$ cat src/rtl/addsub_rr_arbiter.sv
// addsub_rr_arbiter: round-robin sharing of one add/sub datapath between two valid/ready requesters
module addsub_rr_arbiter #(
  parameter int WIDTH       = 4,
  parameter int EXEC_CYCLES = 1
) (
  input  logic               clk_main,
  input  logic               reset,
  input  logic [1:0]         req_valid,
  output logic [1:0]         req_ready,
  input  logic [2*WIDTH-1:0] req_A,
  input  logic [2*WIDTH-1:0] req_B,
  input  logic [1:0]         req_sub,
  output logic [WIDTH-1:0]   dp_A,
  output logic [WIDTH-1:0]   dp_B,
  output logic               dp_Sub,
  input  logic [WIDTH-1:0]   dp_Sum,
  input  logic               dp_Cout,
  input  logic               dp_Sign,
  output logic [1:0]         rsp_valid,
  input  logic [1:0]         rsp_ready,
  output logic [WIDTH-1:0]   rsp_sum,
  output logic               rsp_cout,
  output logic               rsp_sign,
  output logic               grant_id,
  output logic               busy
);
  typedef enum logic [1:0] {IDLE, EXEC, RESP} state_t;
  state_t             r_state, w_next;
  logic               r_last, r_gid, r_sub, r_cout, r_sign;
  logic [3:0]         r_cnt;
  logic [WIDTH-1:0]   r_a, r_b, r_sum;
  logic               w_g, w_accept;
  // both requesting: alternate away from the last served port
  assign w_g      = (req_valid == 2'b11) ? ~r_last : req_valid[1];
  assign w_accept = (r_state == IDLE) && (|req_valid);
  always_ff @(posedge clk_main or negedge reset)
    if (!reset) r_state <= IDLE;
    else        r_state <= w_next;
  always_comb begin
    w_next = (r_state == IDLE) ? (w_accept ? EXEC : IDLE) :
             (r_state == EXEC) ? ((r_cnt == 4'd0) ? RESP : EXEC) :
             (rsp_ready[r_gid] ? IDLE : RESP);
  end
  always_comb begin
    req_ready = (w_accept && reset) ? (w_g ? 2'b10 : 2'b01) : 2'b00;
    rsp_valid = (r_state == RESP) ? (r_gid ? 2'b10 : 2'b01) : 2'b00;
    busy      = (r_state != IDLE);
  end
  always_ff @(posedge clk_main or negedge reset) begin
    if (!reset) begin
      r_last <= 1'b1;
      r_gid  <= 1'b0;
      r_cnt  <= 4'd0;
      r_a    <= '0;
      r_b    <= '0;
      r_sub  <= 1'b0;
      r_sum  <= '0;
      r_cout <= 1'b0;
      r_sign <= 1'b0;
    end else begin
      if (w_accept) begin
        r_a   <= w_g ? req_A[2*WIDTH-1:WIDTH] : req_A[WIDTH-1:0];
        r_b   <= w_g ? req_B[2*WIDTH-1:WIDTH] : req_B[WIDTH-1:0];
        r_sub <= w_g ? req_sub[1] : req_sub[0];
        r_gid <= w_g;
        r_cnt <= 4'(EXEC_CYCLES - 1);
      end
      if (r_state == EXEC) begin
        if (r_cnt == 4'd0) begin
          r_sum  <= dp_Sum;
          r_cout <= dp_Cout;
          r_sign <= dp_Sign;
        end else begin
          r_cnt <= r_cnt - 4'd1;
        end
      end
      if (r_state == RESP && rsp_ready[r_gid]) r_last <= r_gid;
    end
  end
  assign dp_A     = r_a;
  assign dp_B     = r_b;
  assign dp_Sub   = r_sub;
  assign rsp_sum  = r_sum;
  assign rsp_cout = r_cout;
  assign rsp_sign = r_sign;
  assign grant_id = r_gid;
endmodule

$ cat config.mk
export PLATFORM = asap7
export DESIGN_NAME = addsub_rr_arbiter
export DESIGN_NICKNAME = d
export VERILOG_FILES = /design/src/rtl/addsub_rr_arbiter.sv
export SDC_FILE = /design/constraint.sdc
export NUM_CORES = 1
export LEC_CHECK = 0
export ABC_AREA = 1
export BUFFER_PORTS_ARGS = -buffer_cell BUFx4_ASAP7_75t_R
export CORE_MARGIN = 0.75
export CORE_UTILIZATION = 52
export CORNER = BC
export DETAILED_ROUTE_END_ITERATION = 10
export PLACE_DENSITY = 0.81
export SETUP_SLACK_MARGIN = 50.0
export SYNTH_ARGS = -nofsm -noshare
export SYNTH_HDL_FRONTEND = slang
export SYNTH_SLANG_ARGS = --single-unit
$ cat constraint.sdc
# times in ps, capacitances in fF
create_clock -name clk_main -period 200 [get_ports clk_main]
set_input_delay 40 -clock clk_main [delete_from_list [all_inputs] [get_ports clk_main]]
set_output_delay 40 -clock clk_main [all_outputs]
set_load 3 [all_outputs]
[Word level (Yosys, flattened, before mapping)]
Cells that the tools add are included.
Cells by class
  $add $sub $neg: 1
  magnitude comparators: 1
  bitwise gates (word level): 1
  multiplexer cells: 18
  eq/ne operators: 3
  reduce and logical (&&, ||, !) cells: 8
Operator list (count)
  $mux 4: 5
  $mux 2: 8
  $mux 1: 5
  $eq 2x2->1 const B: 2
  $logic_not 4->1: 1
  $sub 4x1->4 const B: 1
  $logic_and 1x1->1: 3
  $eq 2x1->1 const B: 1
  $logic_not 2->1: 1
  $lt 1x2->1 const B: 1
  $reduce_and 2->1: 1
  $reduce_bool 2->1: 1
  $reduce_or 2->1: 1
  $not 1->1: 1
Storage, ports and cells
  bits of input ports: 30
  logic and storage cells: 42
  register bits: 23
  output and inout bits: 21

[Logic depth before layout (Yosys ltp)]
Gate-level depths: netlist (run 1).
  word-level depth: 5
  depth in mapped cells: 6
  mapped depth without buffers: 5

[Least setup slack after synthesis (run 1)]
No wires, ideal clock.
  kind: register -> output
  from: register r_state[1]
  to: output port req_ready[0]
  cell stages (with the launch flop): 5
  required time: 160.0 ps
  buffers on the path: 1
  path slack: 24.8 ps
  arrival time: 135.2 ps
  path through: DFFASRHQNx1 > NAND2x2 > NOR2x2 > BUFx6f > AND3x1
Between the ends
  longest elaborated chain between the ends: 4
Ends and longest elaborated chain
  from (decl): line 28  | state_t r_state, w_next;
  from (signal assigned): line 38  | else r_state <= w_next;
  $logic_not 2->1: line 35  | assign w_accept = (r_state == IDLE) && (|req_valid);
  $logic_and 1x1->1: line 35
  $logic_and 1x1->1: line 45  | req_ready = (w_accept && reset) ? (w_g ? 2'b10 : 2'b01) : 2'b00;
  $mux 2: line 45
  to (decl): line 9  | output logic [1:0] req_ready,
Every way passes these cells.

[Worst setup path after layout (run 1)]
  from: register r_last
  to: output port req_ready[0]
Between the ends
  longest elaborated chain between the ends: 4
Ends and longest elaborated chain
  from (decl): line 29  | logic r_last, r_gid, r_sub, r_cout, r_sign;
  from (signal assigned): line 77  | if (r_state == RESP && rsp_ready[r_gid]) r_last <= r_gid;
  $not 1->1: line 34  | assign w_g = (req_valid == 2'b11) ? ~r_last : req_valid[1];
  $mux 1: line 34
  $mux 2 (2 in a row): line 45
Every way passes these cells.

==> impl_metrics.tcl, run 1 <==
set metrics [dict create \
    status "finished clean" \
    yosysSeqAreaShare_pct 42.0 \
    drive_gt1_share_pct 42.9 \
    core_area_um2 38.9 \
    io_pins 51 \
    gr-total-overflow 0 \
    drcViolationCount 0 \
    wl_per_cell_um 1.53 \
    cts_made_buffers 3 \
    start_util_pct 53.4 \
    power_density_nw_per_um2 42500 \
    fmax_ghz 5.08 \
    die-area_um2 61.1 \
    final_cell_mix "29 x BUFx4, 28 x OAI21x1, 26 x BUFx3" \
    cp_slowest_cell "DFFASRHQNx1" \
    finalCriticalPeriod_ps 197 \
    crit_chain "INVx1 > AOI21x1 > INVx1 > AND3x2 > BUFx6f" \
    n_antenna_cell 0 \
    power.share.clock_pct 5.8 \
    switching_share_pct 44.3 \
    ys_ff_latch 23 \
    worstSetupStartpointType "flop" \
    yosysTopAreaCellShare_pct 42.0 \
    grt_pass1_wl_um 752 \
    synth_area_leaders "DFFASRHQNx1 42%, OAI21x1 16%, NAND2x1 5.9%" \
    first_global_vias 1762 \
    worstSetupPathType "reg2out" \
    insertion_delay_ps 36 \
    finalHoldViolCount 0 \
    cp.arrival_ps 157 \
    ir_drop_uv 13600 \
    rsz0062_at_grt "true" \
    io_buffers 50 \
    dieHeight_um 7.82 \
    cts.sinks 23 \
    setup_viol 0 \
    worst_pin_slew_ps 69.0 \
    max_stage_delay_ps 47 \
    drtIter0Drc 13 \
    clk_pin_slew_ps 30 \
    h-tree-depth 1 \
    first_pass_iters 2 \
    finalCritPeriodShare_pct 98.4 \
    maxSlewHeadroom_pct 78.4 \
    core.rowCount 23 \
    detail-route-antenna-nets 0 \
    cts_tree "done" \
    p_seq_share_pct 24.0 \
    area_growth_pct 55.5 \
    skew_ps 3.62 \
    p_leak_nw 16.7 \
    p_switching_uw 608 \
    gr-usage-all-layers_pct 9.66 \
    slew_viol_final 0 \
    hold_path_class "in2async" \
    grt_start_max_net_pins 23 \
    wl_um 458 \
    vias_per_cell 5.80 \
    gp_congestion 0.528 \
    worst_ep_required_time_ps 160 \
    dieWidth_um 7.82 \
    synthesis.area_um2 20.8 \
    whs_ps 8.18 \
    yosysTopAreaCell "DFFASRHQNx1" \
    synth_warnings 1 \
    final_nets 285 \
    tns_ps 0 \
    ys_types 23 \
    root_buffer "BUFx2" \
    p_int_uw 765 \
    cp-end-kind "primary output" \
    crit_top_cell "INVx1" \
    hpwlAfterDp_um 340 \
    cts_max_path_buffers 2 \
    vias 1739 \
    syn_inst 150 \
    max-cap-violations 0 \
    path_max_fanout 4 \
    syn_area_per_cell_um2 0.138 \
    pwr-share-comb_pct 70.2 \
    final_common_cell "BUFx4" \
]
[cells in the mapped netlist]
cell,n
NAND2x2,1
BUFx2,1
OAI21x1,28
TIEHIx1,1
AND3x1,4
AO21x2,1
OAI22x1,1
NAND3x1,7
BUFx3,1
NOR2x1,13
XOR2x2,1
AND4x1,1
BUFx4f,1
INVx1,24
DFFASRHQNx1,23
AND2x2,4
AOI21x1,5
AO21x1,10
NAND2x1,14
NOR2x2,2
AOI211x1,2
BUFx6f,2
INVx2,3
[cell type report]
cell class | count | area, µm²
fillers | 174 | 6.62
repair buffers | 83 | 8.72
multi-input cells | 94 | 10.9
flip-flops and latches | 23 | 8.72
well taps | 46 | 1.34
clock buffers | 4 | 0.292
tie cells | 23 | 1.01
inverters | 27 | 1.27
[cells by family (layout without fill, tap and decap cells)]
family	count (synthesis)	after routing	share of synthesized area (%)
other	1	23	0.211
AND/OR/NAND/NOR	46	46	22.8
buffers and inverters	32	114	8.64
AO/OA/AOI/OAI	47	47	25.6
XOR/XNOR	1	1	0.772
flip-flops	23	23	42.0
[metrics by stage]
stage | total power, mW | cells | util (%) | setup WS, ps | instance area, µm²
final | 1.37 | 300 | 83.0 | 3.23 | 32.3
after global routing | 1.42 | 300 | 83.0 | -3.89 | 32.3
after CTS | 1.31 | 294 | 80.8 | 4.56 | 31.4
after detailed placement | 1.06 | 271 | 72.8 | 32.3 | 28.3
after global placement | 1.05 | 271 | 72.8 | 33.7 | 28.3
after floorplan | 0.875 | 172 | - | 27.6 | 21.8
[final timing paths]
kind,from,to,slack [ps],depth (start not counted)
setup / recovery,r_last$_DFFE_PN1P_,req_ready[0],3,5
hold / removal,reset,dp_A[2]$_DFFE_PN0P_,8,2
setup reg to reg,r_state[1]$_DFF_PN0_,r_cnt[1]$_DFF_PN0_,21,7
hold reg to reg,r_cnt[3]$_DFF_PN0_,r_cnt[3]$_DFF_PN0_,43,1
max in group asynchronous,reset,r_last$_DFFE_PN1P_,139,3
min in group clk_main,req_A[4],dp_A[0]$_DFFE_PN0P_,20,3
[power by group through the flow]
stage	combinational (mW)	clock, mW	sequential [mW]
after floorplan	0.546	0	0.330
after global placement	0.716	0	0.337
after detailed placement	0.724	0	0.340
after CTS	0.900	0.0798	0.330
after global routing	1.00	0.0862	0.335
final	0.963	0.0794	0.330
[metal layers]
metal	wire [µm]	track usage [%]	vias to the layer above	share of wire, %
M2	141	18.6	929	31
M5	25	2.51	0	5.5
M7	0	0	-	0
M6	0	0	0	0
M3	251	22.6	118	55
M1	-	-	660	-
M4	40	2.80	32	8.7
[critical path, delay by kind of cell (launching register included)]
kind | cells | cell delay, ps
AO/OA/AOI/OAI | 1 | 13
buffers and inverters | 3 | 36
flip-flops | 1 | 47
AND/OR/NAND/NOR | 1 | 22
[registers in the layout, summed over array words and instances, names as in the netlist, 2 cells and up]
| register | count |
|---|---|
| dp_A | 4 |
| r_cnt | 4 |
| rsp_sum | 4 |
| r_state | 2 |
| dp_B | 4 |
[repair_timing]
action / CTS / global route
gates resized for setup: 28 / 14
pin swaps: 10 / 4
hold buffers: 1 / 0
endpoints found under the hold margin: 1 / 0
setup endpoints to repair: 39 / 43
setup buffers: 18 / 6
No activity file was read; power rests on OpenSTA's default activity.
==> inputs of run 2 (changes only) <==
--- a/config.mk
+++ b/config.mk
@@ -7,12 +7,14 @@
 export LEC_CHECK = 0
 export ABC_AREA = 1
 export BUFFER_PORTS_ARGS = -buffer_cell BUFx4_ASAP7_75t_R
-export CORE_MARGIN = 0.75
+export CORE_MARGIN = 1
 export CORE_UTILIZATION = 52
 export CORNER = BC
 export DETAILED_ROUTE_END_ITERATION = 10
 export PLACE_DENSITY = 0.81
+export RECOVER_POWER = 50
 export SETUP_SLACK_MARGIN = 50.0
+export SKIP_LAST_GASP = 1
 export SYNTH_ARGS = -nofsm -noshare
 export SYNTH_HDL_FRONTEND = slang
 export SYNTH_SLANG_ARGS = --single-unit
==> impl_metrics.tcl, run 2 (synthesis results as in run 1) <==
set metrics [dict create \
    n_antenna_cell 0 \
    post-place-ws_ps 33.7 \
    finalCriticalPeriod_ps 198 \
    h-tree-depth 1 \
    crit_chain "INVx1 > AOI21x1 > INVx1 > AND3x2 > BUFx6f" \
    gr-usage-all-layers_pct 9.10 \
    grt_pass1_wl_um 784 \
    dieWidth_um 8.32 \
    start_util_pct 53.4 \
    clk_pin_slew_ps 31 \
    total_power_mw 1.42 \
    first_pass_iters 3 \
    worst_pin_slew_ps 58.3 \
    vias 1711 \
    final_util_pct 86.2 \
    cp_num_buf_inv 3 \
    power_density_nw_per_um2 42400 \
    gp_congestion 0.507 \
    io_buffers 50 \
    slew_viol_final 0 \
    fmax_ghz 5.05 \
    cp.arrival_ps 158 \
    seq_area_um2 8.72 \
    wl_per_cell_um 1.67 \
    cts.sinks 23 \
    hpwlAfterDp_um 351 \
    skew_ps 3.98 \
    path_max_fanout 3 \
    p_leak_nw 18.0 \
    core_area_um2 38.9 \
    max_stage_delay_ps 48 \
    final_common_cell "BUFx4" \
    worst_ep_required_time_ps 160 \
    fin_ws_ps 2.12 \
    cts_max_path_buffers 2 \
    path_depth 5 \
    first_global_vias 1758 \
    drcViolationCount 0 \
    wl_um 504 \
    finalHoldViolCount 0 \
    cp-end-kind "primary output" \
    cp_slowest_cell "DFFASRHQNx1" \
    status "finished clean" \
    cts_tree "done" \
    insertion_delay_ps 37 \
    hold_path_class "in2async" \
    worstSetupStartpointType "flop" \
    filler_cell_count 162 \
    io_pins 51 \
    worstSetupPathType "reg2out" \
    critPathTopFamily "flip-flops" \
    rsz0062_at_grt "true" \
    drive_gt1_share_pct 47.3 \
    root_buffer "BUFx2" \
    maxSlewHeadroom_pct 81.8 \
    area_growth_pct 61.4 \
    core.rowCount 23 \
    ir_drop_uv 12400 \
    final_nets 287 \
    finalCritPeriodShare_pct 98.9 \
    multi_input_area_um2 11.6 \
    r2r_cells 7 \
    vias_per_cell 5.67 \
    detail-route-antenna-nets 0 \
    cts_made_buffers 3 \
    max-cap-violations 0 \
    setup_viol 0 \
    die-area_um2 69.2 \
    drtIter0Drc 49 \
    grt_start_max_net_pins 17 \
    final_cell_mix "33 x BUFx4, 28 x OAI21x1" \
    dieHeight_um 8.32 \
    gr-total-overflow 0 \
    crit_top_cell "INVx1" \
]
## run 2: cell types whose count changed in the layout (fill, tap and decap cells not counted), sizes merged
cell	change
BUF	+2
## run 2: per-layer routing
| metal | up-vias | wire length [µm] | track usage (%) |
|---|---|---|---|
| M1 | 665 | - | - |
| M2 | 903 | 145 | 16.5 |
| M3 | 105 | 282 | 20.8 |
| M4 | 38 | 39 | 2.50 |
| M5 | 0 | 37 | 4.29 |
| M6 | 0 | 0 | 0 |
| M7 | - | 0 | 0 |
## run 2: path summary, 6_finish.rpt
kind / from / end / slack (ps)
max: r_last$_DFFE_PN1P_ / req_ready[0] / 2
max in group asynchronous: reset / r_last$_DFFE_PN1P_ / 149
min: reset / dp_A[0]$_DFFE_PN0P_ / 16
min reg2reg: r_cnt[3]$_DFF_PN0_ / r_cnt[3]$_DFF_PN0_ / 45
max reg2reg: r_state[1]$_DFF_PN0_ / r_cnt[2]$_DFF_PN0_ / 38
min in group clk_main: req_B[4] / dp_B[0]$_DFFE_PN0P_ / 18
## run 2: area by class of cell
type | count | share of cell area, %
multi-input combinational | 94 | 34.8
clock buffer | 4 | 1.35
inverter | 27 | 3.78
tie | 23 | 3.00
tap | 46 | 4.00
timing repair buffer | 85 | 27.1
sequential | 23 | 26.0
## run 2: what timing repair did
item                                    4_1_cts  5_1_grt
hold buffers                                  1        0
setup buffers                                19        6
hold endpoints to repair                      7        0
pin swaps                                    10       14
gates cloned                                  1        1
endpoints found under the setup margin       40       42
gates resized for setup                      38       25
## run 2: power breakdown
| part | total [mW] | switching, mW | internal, mW |
|---|---|---|---|
| logic | 0.984 | 0.518 | 0.466 |
| registers | 0.328 | 0.0500 | 0.278 |
| clock network | 0.111 | 0.0563 | 0.0545 |
| total | 1.42 | 0.624 | 0.798 |
## run 2: metrics by stage
step | TNS (ps) | hold WS (ps) | instance area, µm² | cells
finish | 0 | 15.6 | 33.5 | 302
global route | -4.14 | 14.3 | 33.5 | 302
CTS | 0 | 16.4 | 32.0 | 295
detailed placement | 0 | 40.0 | 28.2 | 270
global placement | 0 | 39.9 | 28.2 | 270
floorplan | 0 | 14.2 | 21.8 | 172
